`src/rtl/alu_issue_pkg.sv`:
```
// Shared ALU op codes, request kinds, FSM state encodings and branch-sense codes.
package alu_issue_pkg;

  // ALU op codes shared with the ALU itself.
  typedef enum logic [3:0] {
    ALU_ADD  = 4'd0,
    ALU_SUB  = 4'd1,
    ALU_SLL  = 4'd2,
    ALU_SLT  = 4'd3,
    ALU_SLTU = 4'd4,
    ALU_XOR  = 4'd5,
    ALU_SRL  = 4'd6,
    ALU_SRA  = 4'd7,
    ALU_OR   = 4'd8,
    ALU_AND  = 4'd9
  } alu_op_e;

  // Request kind codes carried on in_kind.
  localparam logic [1:0] KIND_R   = 2'b00;
  localparam logic [1:0] KIND_I   = 2'b01;
  localparam logic [1:0] KIND_BR  = 2'b10;
  localparam logic [1:0] KIND_RSV = 2'b11;

  typedef enum logic [1:0] {
    ST_IDLE = 2'd0,
    ST_EXEC = 2'd1,
    ST_HOLD = 2'd2
  } state_e;

  // How the branch outcome is derived from the ALU result/flags.
  typedef enum logic [2:0] {
    BR_NONE  = 3'd0,  // not a branch, taken is 0
    BR_ZERO  = 3'd1,  // taken = zero flag
    BR_NZERO = 3'd2,  // taken = !zero flag
    BR_RES0  = 3'd3,  // taken = res[0]
    BR_NRES0 = 3'd4   // taken = !res[0]
  } br_sense_e;

  function automatic logic is_shift(input alu_op_e op);
    return (op == ALU_SLL) || (op == ALU_SRL) || (op == ALU_SRA);
  endfunction

endpackage

```
`src/rtl/alu_issue_decode.sv`:
```
// Combinational decode of kind/funct3/funct7b5 into ALU op, branch sense and error.
module alu_issue_decode
  import alu_issue_pkg::*;
(
  input  logic [1:0] i_kind,
  input  logic [2:0] i_funct3,
  input  logic       i_funct7b5,
  output alu_op_e    o_op,
  output br_sense_e  o_sense,
  output logic       o_err
);

  logic w_is_r;
  assign w_is_r = (i_kind == KIND_R);

  // Decode table; b5 only qualifies SUB/SRA, elsewhere it is illegal for
  // R-type and (except for SLLI) part of the immediate for I-type.
  always_comb begin
    o_op    = ALU_ADD;
    o_sense = BR_NONE;
    o_err   = 1'b0;
    case (i_kind)
      KIND_R, KIND_I: begin
        case (i_funct3)
          3'b000: o_op = (w_is_r && i_funct7b5) ? ALU_SUB : ALU_ADD;
          3'b001: begin o_op = ALU_SLL;  o_err = i_funct7b5;           end
          3'b010: begin o_op = ALU_SLT;  o_err = w_is_r && i_funct7b5; end
          3'b011: begin o_op = ALU_SLTU; o_err = w_is_r && i_funct7b5; end
          3'b100: begin o_op = ALU_XOR;  o_err = w_is_r && i_funct7b5; end
          3'b101: o_op = i_funct7b5 ? ALU_SRA : ALU_SRL;
          3'b110: begin o_op = ALU_OR;   o_err = w_is_r && i_funct7b5; end
          default: begin o_op = ALU_AND; o_err = w_is_r && i_funct7b5; end
        endcase
      end
      KIND_BR: begin
        case (i_funct3)
          3'b000: begin o_op = ALU_SUB;  o_sense = BR_ZERO;  end
          3'b001: begin o_op = ALU_SUB;  o_sense = BR_NZERO; end
          3'b100: begin o_op = ALU_SLT;  o_sense = BR_RES0;  end
          3'b101: begin o_op = ALU_SLT;  o_sense = BR_NRES0; end
          3'b110: begin o_op = ALU_SLTU; o_sense = BR_RES0;  end
          3'b111: begin o_op = ALU_SLTU; o_sense = BR_NRES0; end
          default: o_err = 1'b1;
        endcase
      end
      default: o_err = 1'b1;
    endcase
  end

endmodule

```
`src/rtl/alu_issue.sv`:
```
// ALU issue stage: accepts a decoded request, drives the ALU, captures the
// result on the following posedge and holds it on a backpressured output.
//
// state | meaning
// IDLE  | ready for a request
// EXEC  | ALU operands stable, ALU evaluates on the negedge
// HOLD  | result valid, waiting for out_ready
module alu_issue
  import alu_issue_pkg::*;
#(
  parameter bit SHAMT_MASK = 1'b1
) (
  input  logic        clk,
  input  logic        rst_n,
  input  logic        in_valid,
  output logic        in_ready,
  input  logic [1:0]  in_kind,
  input  logic [2:0]  in_funct3,
  input  logic        in_funct7b5,
  input  logic [31:0] in_rs1,
  input  logic [31:0] in_rs2,
  output logic [31:0] alu_lhs,
  output logic [31:0] alu_rhs,
  output logic [3:0]  alu_op,
  input  logic [31:0] alu_res,
  input  logic [3:0]  alu_flags,
  output logic        out_valid,
  input  logic        out_ready,
  output logic [31:0] out_res,
  output logic        out_taken,
  output logic        out_err
);

  state_e    r_state, w_state_nxt;
  logic      [31:0] r_alu_lhs, r_alu_rhs, r_out_res;
  alu_op_e   r_alu_op;
  br_sense_e r_sense;
  logic      r_err, r_out_taken, r_out_err;

  alu_op_e   w_op;
  br_sense_e w_sense;
  logic      w_err;
  logic      [31:0] w_rhs;
  logic      w_taken;
  logic      w_accept_in;
  logic      w_unused_flags;

  alu_issue_decode u_decode (
    .i_kind     (in_kind),
    .i_funct3   (in_funct3),
    .i_funct7b5 (in_funct7b5),
    .o_op       (w_op),
    .o_sense    (w_sense),
    .o_err      (w_err)
  );

  assign w_accept_in    = (r_state == ST_IDLE) && in_valid;
  assign w_unused_flags = ^alu_flags[2:0];

  // Shift amount masking keeps the upper rhs bits out of the ALU shifter.
  always_comb begin
    w_rhs = in_rs2;
    if (SHAMT_MASK && is_shift(w_op) && !w_err)
      w_rhs = {27'd0, in_rs2[4:0]};
  end

  // Branch outcome from the captured-this-edge ALU result and zero flag.
  always_comb begin
    w_taken = 1'b0;
    case (r_sense)
      BR_ZERO:  w_taken = alu_flags[3];
      BR_NZERO: w_taken = !alu_flags[3];
      BR_RES0:  w_taken = alu_res[0];
      BR_NRES0: w_taken = !alu_res[0];
      default:  w_taken = 1'b0;
    endcase
  end

  // State register.
  always_ff @(posedge clk or negedge rst_n) begin
    if (!rst_n) r_state <= ST_IDLE;
    else        r_state <= w_state_nxt;
  end

  // Next-state logic.
  always_comb begin
    w_state_nxt = r_state;
    case (r_state)
      ST_IDLE: if (in_valid) w_state_nxt = ST_EXEC;
      ST_EXEC: w_state_nxt = ST_HOLD;
      ST_HOLD: if (out_ready) w_state_nxt = ST_IDLE;
      default: w_state_nxt = ST_IDLE;
    endcase
  end

  // Operand/op registration on accept and result capture on EXEC exit.
  always_ff @(posedge clk or negedge rst_n) begin
    if (!rst_n) begin
      r_alu_lhs   <= 32'd0;
      r_alu_rhs   <= 32'd0;
      r_alu_op    <= ALU_ADD;
      r_sense     <= BR_NONE;
      r_err       <= 1'b0;
      r_out_res   <= 32'd0;
      r_out_taken <= 1'b0;
      r_out_err   <= 1'b0;
    end else begin
      if (w_accept_in) begin
        r_alu_lhs <= in_rs1;
        r_alu_rhs <= w_rhs;
        r_sense   <= w_err ? BR_NONE : w_sense;
        r_err     <= w_err;
        // An illegal request leaves the ALU op untouched.
        if (!w_err) r_alu_op <= w_op;
      end
      if (r_state == ST_EXEC) begin
        r_out_res   <= r_err ? 32'd0 : alu_res;
        r_out_taken <= r_err ? 1'b0 : w_taken;
        r_out_err   <= r_err;
      end
    end
  end

  assign in_ready  = (r_state == ST_IDLE);
  assign out_valid = (r_state == ST_HOLD);
  assign alu_lhs   = r_alu_lhs;
  assign alu_rhs   = r_alu_rhs;
  assign alu_op    = r_alu_op;
  assign out_res   = r_out_res;
  assign out_taken = r_out_taken;
  assign out_err   = r_out_err;

endmodule

```
`config.mk`:
```
export PLATFORM = asap7
export DESIGN_NAME = alu_issue
export DESIGN_NICKNAME = d
export VERILOG_FILES = /design/src/rtl/alu_issue_pkg.sv /design/src/rtl/alu_issue_decode.sv /design/src/rtl/alu_issue.sv
export SDC_FILE = /design/constraint.sdc
export NUM_CORES = 1
export LEC_CHECK = 0
export ABC_AREA = 1
export BUFFER_PORTS_ARGS = -buffer_cell BUFx2_ASAP7_75t_R
export CAP_MARGIN = 20
export CORE_ASPECT_RATIO = 0.8
export CORE_MARGIN = 2
export CORE_UTILIZATION = 47
export CORNER = TC
export DETAILED_ROUTE_END_ITERATION = 12
export PLACE_DENSITY_LB_ADDON = 0.1
export SLEW_MARGIN = 5
export SYNTH_ARGS = -nofsm -noshare
export SYNTH_HDL_FRONTEND = slang
export SYNTH_SLANG_ARGS = --single-unit
```
`constraint.sdc`:
```
# times in ps, capacitances in fF
create_clock -name clk -period 240 [get_ports clk]
set_input_delay 12 -clock clk [delete_from_list [all_inputs] [get_ports clk]]
set_output_delay 12 -clock clk [all_outputs]
set_load 0.5 [all_outputs]
```
==> flow_summary.json, run 1 <==
{
  "synth-simple-area-share_pct": 11.90,
  "synth_compound_area_share_pct": 21.55,
  "num_vias": 7147,
  "synth-adder-area-share_pct": 0,
  "syn2layout_area_growth_pct": 63.07,
  "synth.most_common_cell": "INVx1",
  "crit_type": "flip-flop to flip-flop",
  "postRouteAntennaNets": 0,
  "start_kind": "flip-flop",
  "boundaryPins": 214,
  "yosys_warnings": 1,
  "grt_setup_unrepaired": "true",
  "cts.reportedPaths.clkPinSlew_ps": 29,
  "p_sw_share_pct": 35.23,
  "fin_ws_ps": 0.7206,
  "diodes": 0,
  "pwr-share-clk_pct": 11.4,
  "synth_ff_type": "DFFASRHQNx1",
  "synth_cell_type_count": 25,
  "core_um2": 149.9,
  "post-place-ws_ps": 1.809,
  "gr-total-overflow": 0,
  "die_h_um": 15.18,
  "crit_required_ps": 290,
  "yosys-top-cells-area": "DFFASRHQNx1, AO21x1, INVx1",
  "min_period_over_period_pct": 99.70,
  "maxSlewHeadroom_pct": 56.15,
  "gp_congestion": 0.5417,
  "cp.arrival_ps": 289,
  "grt_pass1_wl_um": 3254,
  "syn-cell-area_um2": 73.40,
  "grt_max_degree": 50,
  "wl_m2_um": 708,
  "cts.sinks": 108,
  "peakVddDrop_mv": 9.260,
  "yosysTopAreaCellShare_pct": 55.78,
  "wl_m3_um": 1159,
  "synth_seq_area_share_pct": 55.78,
  "run_status": "finished clean",
  "port_buffers": 210,
  "setup_violations": 0,
  "drive_gt1_share_pct": 50.98,
  "dieArea_um2": 272.7,
  "viasPerCell": 5.926,
  "drc": 0,
  "wl_um": 2313,
  "cts_root_buf": "BUFx4",
  "p_leak_nw": 84.06,
  "grt.total_usage_pct": 9.272,
  "nets": 1232,
  "cts_max_level": 3,
  "dp_hpwl_um": 1458,
  "skew_ps": 3.585,
  "synth_seq_cells": 108,
  "synth_comb_area_leader": "compound AO/OA/AOI/OAI gates",
  "numCtsBuffers": 9,
  "fmax_mhz": 4179,
  "wl_per_cell_um": 1.918,
  "first_pass_iters": 2,
  "hold_path.class": "primary input to flip-flop",
  "power_density_nw_per_um2": 20340,
  "internal-power_mw": 1.576,
  "synth_commonest_cells": "INVx1, DFFASRHQNx1, AO21x1",
  "wl_m4_um": 293,
  "clockBufferDepth": 2,
  "total_power_mw": 2.434,
  "hold_slack_ps": 2.770,
  "yosysTopAreaCell": "DFFASRHQNx1",
  "pwr-share-comb_pct": 49.0,
  "tritoncts": "done",
  "syn_inst": 503,
  "tightest_slew_ps": 140.3,
  "hold_violations": 0,
  "worstSetupEndpointType": "flip-flop",
  "p_seq_share_pct": 39.6,
  "drv_slew": 0,
  "maxCapViolCount": 0,
  "synth_area_per_cell_um2": 0.1459,
  "rows": 40,
  "period_minus_slack_ps": 239.3,
  "power_switching_uw": 857.6,
  "postSynth.asyncResetShare_pct": 100.0,
  "drt_iter0_markers": 157,
  "clock_latency_ps": 66,
  "die_w_um": 17.97,
  "grt_pass1_vias": 6213,
  "synth-xor-area-share_pct": 0.2185,
  "cp_max_fo": 49,
  "initial_core_util_pct": 48.97
}
layout make-up:
type | count | area (µm²)
clock inverter | 3 | 0.2479
timing repair buffer | 529 | 39.72
clock buffer | 12 | 1.371
tie | 108 | 4.724
fill | 677 | 30.20
multi-input combinational | 247 | 25.06
inverter | 119 | 5.293
sequential | 108 | 40.94
tap | 80 | 2.333
power groups by stage:
| stage | registers (mW) | clock network [mW] | logic (mW) |
|---|---|---|---|
| 6_report | 0.963 | 0.277 | 1.19 |
| 5_1_grt | 0.976 | 0.294 | 1.26 |
| 4_1_cts | 0.957 | 0.281 | 1.11 |
| 3_5_place_dp | 0.973 | 0 | 1.02 |
| 3_3_place_gp | 0.969 | 0 | 1.01 |
| 2_1_floorplan | 0.957 | 0 | 0.627 |
worst max-delay path: stages (launching register included):
cell         delay, ps
DFFASRHQNx1         77
AND3x2              31
BUFx6f              24
BUFx24              31
NOR2x1              21
AO21x1              20
stage by stage:
| stage | cells | TNS (ps) | util (%) | instance area [µm²] |
|---|---|---|---|---|
| final | 1206 | 0 | 79.85 | 119.7 |
| after global routing | 1206 | -125.3 | 79.85 | 119.7 |
| after CTS | 1082 | 0 | 73.54 | 110.2 |
| after detailed placement | 885 | 0 | 63.57 | 95.28 |
| after global placement | 885 | 0 | 63.57 | 95.28 |
| after floorplan | 610 | 0 | - | 78.08 |
layout by cell type, fill, tap and decap left out, drive strengths merged:
master     instances
NOR2              45
TIEHI            108
OAI21             35
AOI21              1
OR3                3
AND3               4
AND2               3
NOR3               2
AND4               1
NAND3              2
NAND2             35
AO32               2
AO22              32
INV              122
DFFASRHQN        108
BUF              541
OA21               7
AO21              74
XNOR2              1
per-layer routing:
layer	share of wire [%]	global-route usage (%)	vias to the layer above
M7	0	0	-
M6	0	0	0
M5	6.6	3.746	0
M4	13	4.447	138
M3	50	18.77	600
M2	31	18.56	3716
M1	-	-	2693
path summary, 6_finish.rpt:
check	startpoint	endpoint	slack [ps]	cells after the start
worst max-delay path	r_state[0]	alu_lhs[19]	0.7	5
worst min-delay path	in_kind[0]	r_sense[1]	3	5
worst max register to register	r_state[0]	alu_lhs[19]	0.7	5
worst min register to register	r_sense[0]	r_sense[0]	60	1
max in group asynchronous	rst_n	r_err	164	5
min in group asynchronous	rst_n	out_res[22]	8	5
state kept, by name, summed over array words and instances, names as in the netlist:
| signal | count |
|---|---|
| alu_lhs | 32 |
| alu_op | 4 |
| alu_rhs | 32 |
| out_err | 1 |
| out_res | 32 |
| out_taken | 1 |
| r_err | 1 |
| r_sense | 3 |
| r_state | 2 |
cells by family after synthesis:
group,Yosys count
xor+xnor,1
buf+inv,147
other cells,1
compound gates,151
simple gates,95
flops,108
timing repair:
| action | 4_1_cts | 5_1_grt |
|---|---|---|
| endpoints found under the hold margin | 134 | 82 |
| setup buffers | 0 | 5 |
| resized for setup | 1 | 16 |
| pin swaps | 0 | 6 |
| endpoints found under the setup margin | 1 | 36 |
| hold buffers | 182 | 119 |
Power figures use the tool's default switching activity.
==> run 2, diff against run 1 <==
- CORE_UTILIZATION: 47 -> 51
- PLACE_DENSITY: not set -> 0.82
- PLACE_DENSITY_LB_ADDON: 0.1 -> not set
==> run 2 against run 1 <==
Net effect: the flow now finishes with violations (negative setup slack); setup slack worse by 16 ps; die area is 6.0% lower; combinational power barely moved; critical path depth is the same; clock power decreased by 1%; critical endpoint is now alu_lhs[25]; register-to-register slack lost 16 ps; sequential share of layout area up 0.083 points; sequential power increased by 0.8%; final cell count down 0.25%.
==> flow_summary.json, run 2 (synthesis results as in run 1) <==
{
  "run_status": "complete, but fails checks",
  "violations": "negative setup slack",
  "grt_pass1_vias": 6333,
  "cp_slowest_stage_delay_ps": 74,
  "hold_slack_ps": 6.106,
  "core_um2": 140.4,
  "start_kind": "flip-flop",
  "wl_per_cell_um": 2.091,
  "final_common_cell": "BUFx2",
  "crit_type": "flip-flop to flip-flop",
  "gp_congestion": 0.5721,
  "numCtsBuffers": 9,
  "maxCapViolCount": 0,
  "boundaryPins": 214,
  "grt_pass1_wl_um": 3258,
  "cts.sinks": 108,
  "fin_ws_ps": -14.79,
  "rows": 39,
  "maxSlewHeadroom_pct": 70.95,
  "period_minus_slack_ps": 254.8,
  "dp.cells": 887,
  "grt.total_usage_pct": 9.944,
  "hold_violations": 0,
  "diodes": 0,
  "p_sw_share_pct": 36.30,
  "die_w_um": 17.41,
  "initial_core_util_pct": 52.26,
  "critPathBufInv": 2,
  "cts.reportedPaths.clkPinSlew_ps": 29,
  "internal-power_mw": 1.540,
  "grt_setup_unrepaired": "true",
  "drt_iter0_markers": 172,
  "layout_common_cells": "BUFx2, INVx1, DFFASRHQNx1, TIEHIx1, AO21x1",
  "die_h_um": 14.73,
  "worstPathCellList": "AND3x2 > BUFx6f > BUFx24 > NOR2x1 > AO21x1",
  "postRouteAntennaNets": 0,
  "peakVddDrop_mv": 7.417,
  "port_buffers": 210,
  "wl_um": 2516,
  "cp_slowest_cell": "DFFASRHQNx1",
  "worstSetupEndpointType": "flip-flop",
  "clockBufferDepth": 2,
  "cp_max_fo": 50,
  "grt_max_degree": 54,
  "viasPerCell": 6.069,
  "cp.arrival_ps": 317,
  "drc": 0,
  "fmax_mhz": 3925,
  "use_m3_pct": 22.05,
  "total_power_mw": 2.418,
  "hold_path.class": "primary input to flip-flop",
  "setup_violations": 16,
  "cts_root_buf": "BUFx4",
  "syn2layout_area_growth_pct": 62.67,
  "drv_slew": 0,
  "gr-total-overflow": 0,
  "pwr-share-clk_pct": 11.3,
  "clock_latency_ps": 68,
  "min_period_over_period_pct": 106.2,
  "power_switching_uw": 877.7,
  "p_leak_nw": 83.40,
  "top_usage_layer": "M3",
  "drive_gt1_share_pct": 49.87,
  "m2_usage_pct": 17.97,
  "dieArea_um2": 256.5,
  "nets": 1232,
  "num_vias": 7301,
  "p_seq_share_pct": 40.2,
  "grt_use_m4_pct": 4.150,
  "tightest_slew_ps": 92.95,
  "post-route-util_pct": 85.01,
  "crit_required_ps": 302,
  "dp_hpwl_um": 1480,
  "pwr-share-comb_pct": 48.5,
  "power_density_nw_per_um2": 20250,
  "cts_max_level": 3,
  "post-place-ws_ps": 8.708,
  "skew_ps": 4.596,
  "first_pass_iters": 4,
  "tritoncts": "done",
  "crit_family": "flip-flops",
  "fin_cells": 1203
}
==> run 2: changes by cell type in the layout (fill, tap and decap cells not counted), sizes merged <==
cell	previous run	this run
BUF	541	540
==> run 2: worst register-to-register path, delay by kind of cell, from the launching register on <==
family	cells	stage delay, ps
flip-flops	1	74
AO/OA/AOI/OAI	1	27
AND/OR/NAND/NOR	2	84
buffers and inverters	2	64
==> run 2: timing repair <==
item | 4_1_cts | 5_1_grt
setup buffers | 0 | 1
endpoints found under the hold margin | 166 | 83
hold buffers | 183 | 118
pin swaps | 0 | 0
resized for setup | 1 | 5
cloned | 0 | 0
endpoints found under the setup margin | 1 | 25
==> run 2: per-layer routing <==
layer / routed length, µm / vias up
M6: 0 / 0
M7: 0 / -
M5: 208 / 0
M3: 1328 / 626
M2: 685 / 3826
M4: 294 / 157
M1: - / 2692
==> run 2: final timing paths <==
check / start / to / slack, ps / cells after the start
setup reg to reg: r_state[0] / alu_lhs[25] / -15 / 5
max in group asynchronous: rst_n / out_res[26] / 189 / 5
setup / recovery: r_state[0] / alu_lhs[25] / -15 / 5
min in group asynchronous: rst_n / alu_rhs[2] / 8 / 5
hold / removal: alu_flags[3] / out_taken / 6 / 4
hold reg to reg: r_sense[0] / r_sense[0] / 62 / 1
==> run 2: through the flow <==
stage	instance area (µm²)	setup TNS, ps
after floorplan	78.08	0
after CTS	110.6	0
after global placement	95.63	0
final	119.4	-137.3
after global routing	119.4	-33.21
after detailed placement	95.63	0
==> run 2: layout make-up <==
| type | count | area, µm² |
|---|---|---|
| Tie cell | 108 | 4.724 |
| Inverter | 119 | 5.307 |
| Clock inverter | 3 | 0.2770 |
| Clock buffer | 11 | 1.268 |
| Fill cell | 530 | 21.05 |
| Timing Repair Buffer | 529 | 39.73 |
| Tap cell | 78 | 2.274 |
| Sequential cell | 108 | 40.94 |
| Multi-Input combinational cell | 247 | 24.87 |
==> run 2: power groups by stage <==
stage          Clock [mW]  Sequential, mW  Combinational [mW]
2_1_floorplan           0           0.957               0.627
4_1_cts             0.275           0.961                1.10
3_3_place_gp            0           0.970                1.00
6_report            0.273           0.971                1.17
5_1_grt             0.288           0.982                1.23
3_5_place_dp            0           0.976                1.02
==> run 3, diff against run 2 <==
- ABC_CLOCK_PERIOD_IN_PS: not set -> 240
- RECOVER_POWER: not set -> 25
==> run 3 against run 2 <==
Net effect: the run still ends with negative setup slack unresolved; core utilization decreased by 0.16 points; final cell count unchanged; maximum frequency increased by 0.94%; die area unchanged; register-to-register slack improved by 2 ps; setup slack improved by 2.4 ps; sequential cell count unchanged; combinational power about the same; power about the same; critical endpoint unchanged; highest routed layer unchanged.
==> flow_summary.json, run 3 (synthesis results as in run 1) <==
{
  "grt_setup_unrepaired": "true",
  "numCtsBuffers": 9,
  "grt_pass1_vias": 6333,
  "setup_violations": 15,
  "gp_congestion": 0.5721,
  "initial_core_util_pct": 52.26,
  "drv_slew": 0,
  "min_period_over_period_pct": 105.2,
  "pwr-share-comb_pct": 48.5,
  "layout_common_cells": "BUFx2, INVx1, DFFASRHQNx1, TIEHIx1, AO21x1",
  "postRouteAntennaNets": 0,
  "cp.arrival_ps": 314,
  "grt_max_degree": 54,
  "grt_pass1_wl_um": 3258,
  "nets": 1232,
  "core_um2": 140.4,
  "p_sw_share_pct": 36.29,
  "skew_ps": 4.567,
  "peakVddDrop_mv": 7.410,
  "setup_tns_ps": -103.2,
  "r2r_slack_ps": -12,
  "internal-power_mw": 1.539,
  "reg2reg_depth": 5,
  "grt.total_usage_pct": 9.944,
  "first_pass_iters": 4,
  "fin_ws_ps": -12.43,
  "crit_required_ps": 302,
  "p_leak_nw": 82.99,
  "pwr-share-clk_pct": 11.3,
  "start_kind": "flip-flop",
  "diodes": 0,
  "power_density_nw_per_um2": 20270,
  "maxSlewHeadroom_pct": 21.56,
  "cts_root_buf": "BUFx4",
  "wl_um": 2511,
  "cts.sinks": 108,
  "die_h_um": 14.73,
  "tritoncts": "done",
  "tightest_slew_ps": 251.0,
  "num_vias": 7283,
  "cp_max_fo": 50,
  "violations": "negative setup slack",
  "syn2layout_area_growth_pct": 62.38,
  "hold_path.class": "primary input to flip-flop",
  "drc": 0,
  "fmax_mhz": 3962,
  "port_buffers": 210,
  "drive_gt1_share_pct": 49.87,
  "rows": 39,
  "die_w_um": 17.41,
  "wl_per_cell_um": 2.087,
  "multi_input_area_um2": 24.87,
  "cts_max_level": 3,
  "final_common_cell": "BUFx2",
  "cts.reportedPaths.clkPinSlew_ps": 28,
  "hold_slack_ps": 6.205,
  "p_seq_share_pct": 40.2,
  "dieArea_um2": 256.5,
  "drt_iter0_markers": 160,
  "gr-total-overflow": 0,
  "power_switching_uw": 876.8,
  "worstSetupEndpointType": "flip-flop",
  "viasPerCell": 6.054,
  "crit_type": "flip-flop to flip-flop",
  "period_minus_slack_ps": 252.4,
  "run_status": "complete, but fails checks",
  "clock_latency_ps": 68,
  "seqCellArea_um2": 40.94,
  "dp_hpwl_um": 1480,
  "boundaryPins": 214,
  "nFillCells": 534,
  "maxCapViolCount": 0,
  "clockBufferDepth": 2,
  "hold_violations": 0,
  "holdPathStages": 4
}
[run 3: cell types whose count changed in the layout (fill, tap and decap cells not counted)]
cell and change:
BUFx2 +3, BUFx10 -1, BUFx3 -1, BUFx6f -1
[run 3: power by group through the flow]
stage / Sequential (mW) / Clock [mW] / Combinational, mW
finish: 0.972 / 0.273 / 1.17
global route: 0.982 / 0.288 / 1.23
CTS: 0.961 / 0.275 / 1.10
detailed placement: 0.976 / 0 / 1.02
global placement: 0.970 / 0 / 1.00
floorplan: 0.957 / 0 / 0.627
[run 3: layout make-up]
class                           count  share of cell area [%]
Clock inverter                      3                  0.2324
Sequential cell                   108                   34.35
Tap cell                           78                   1.908
Clock buffer                       11                   1.064
Multi-Input combinational cell    247                   20.87
Inverter                          119                   4.453
Timing Repair Buffer              529                   33.15
Tie cell                          108                   3.964
[run 3: worst paths after layout]
path                         startpoint          end
setup / recovery             r_state[0]  alu_lhs[25]
setup reg to reg             r_state[0]  alu_lhs[25]
max in group asynchronous         rst_n  alu_lhs[20]
hold reg to reg              r_sense[0]   r_sense[0]
min in group asynchronous         rst_n   out_res[5]
hold / removal             alu_flags[3]    out_taken
[run 3: critical path, stage by stage (launching register included)]
cell         delay [ps]
DFFASRHQNx1          74
AND3x2               39
BUFx6f               26
BUFx24               33
NOR2x1               20
AO21x1               27
[run 3: layer usage]
| layer | global-route usage, % | vias to the layer above | wire, µm |
|---|---|---|---|
| M7 | 0 | - | 0 |
| M3 | 22.05 | 613 | 1321 |
| M4 | 4.150 | 156 | 293 |
| M2 | 17.97 | 3822 | 686 |
| M6 | 0 | 0 | 0 |
| M1 | - | 2692 | - |
| M5 | 4.379 | 0 | 210 |
[run 3: what timing repair did]
action | CTS | global route
hold buffers | 183 | 118
hold endpoints to repair | 166 | 83
setup buffers | 0 | 1
resized for setup | 1 | 5
pin swaps | 0 | 0
setup endpoints to repair | 1 | 25
[run 3: metrics by stage]
stage / area (µm²) / power, mW / std cells / worst slack [ps] / util, %
floorplan: 78.08 / 1.584 / 610 / 15.66 / -
global placement: 95.63 / 1.974 / 887 / 13.99 / 68.09
detailed placement: 95.63 / 1.996 / 887 / 8.708 / 68.09
CTS: 110.6 / 2.333 / 1084 / 3.941 / 78.73
global route: 119.2 / 2.502 / 1203 / -4.245 / 84.85
finish: 119.2 / 2.416 / 1203 / -12.43 / 84.85
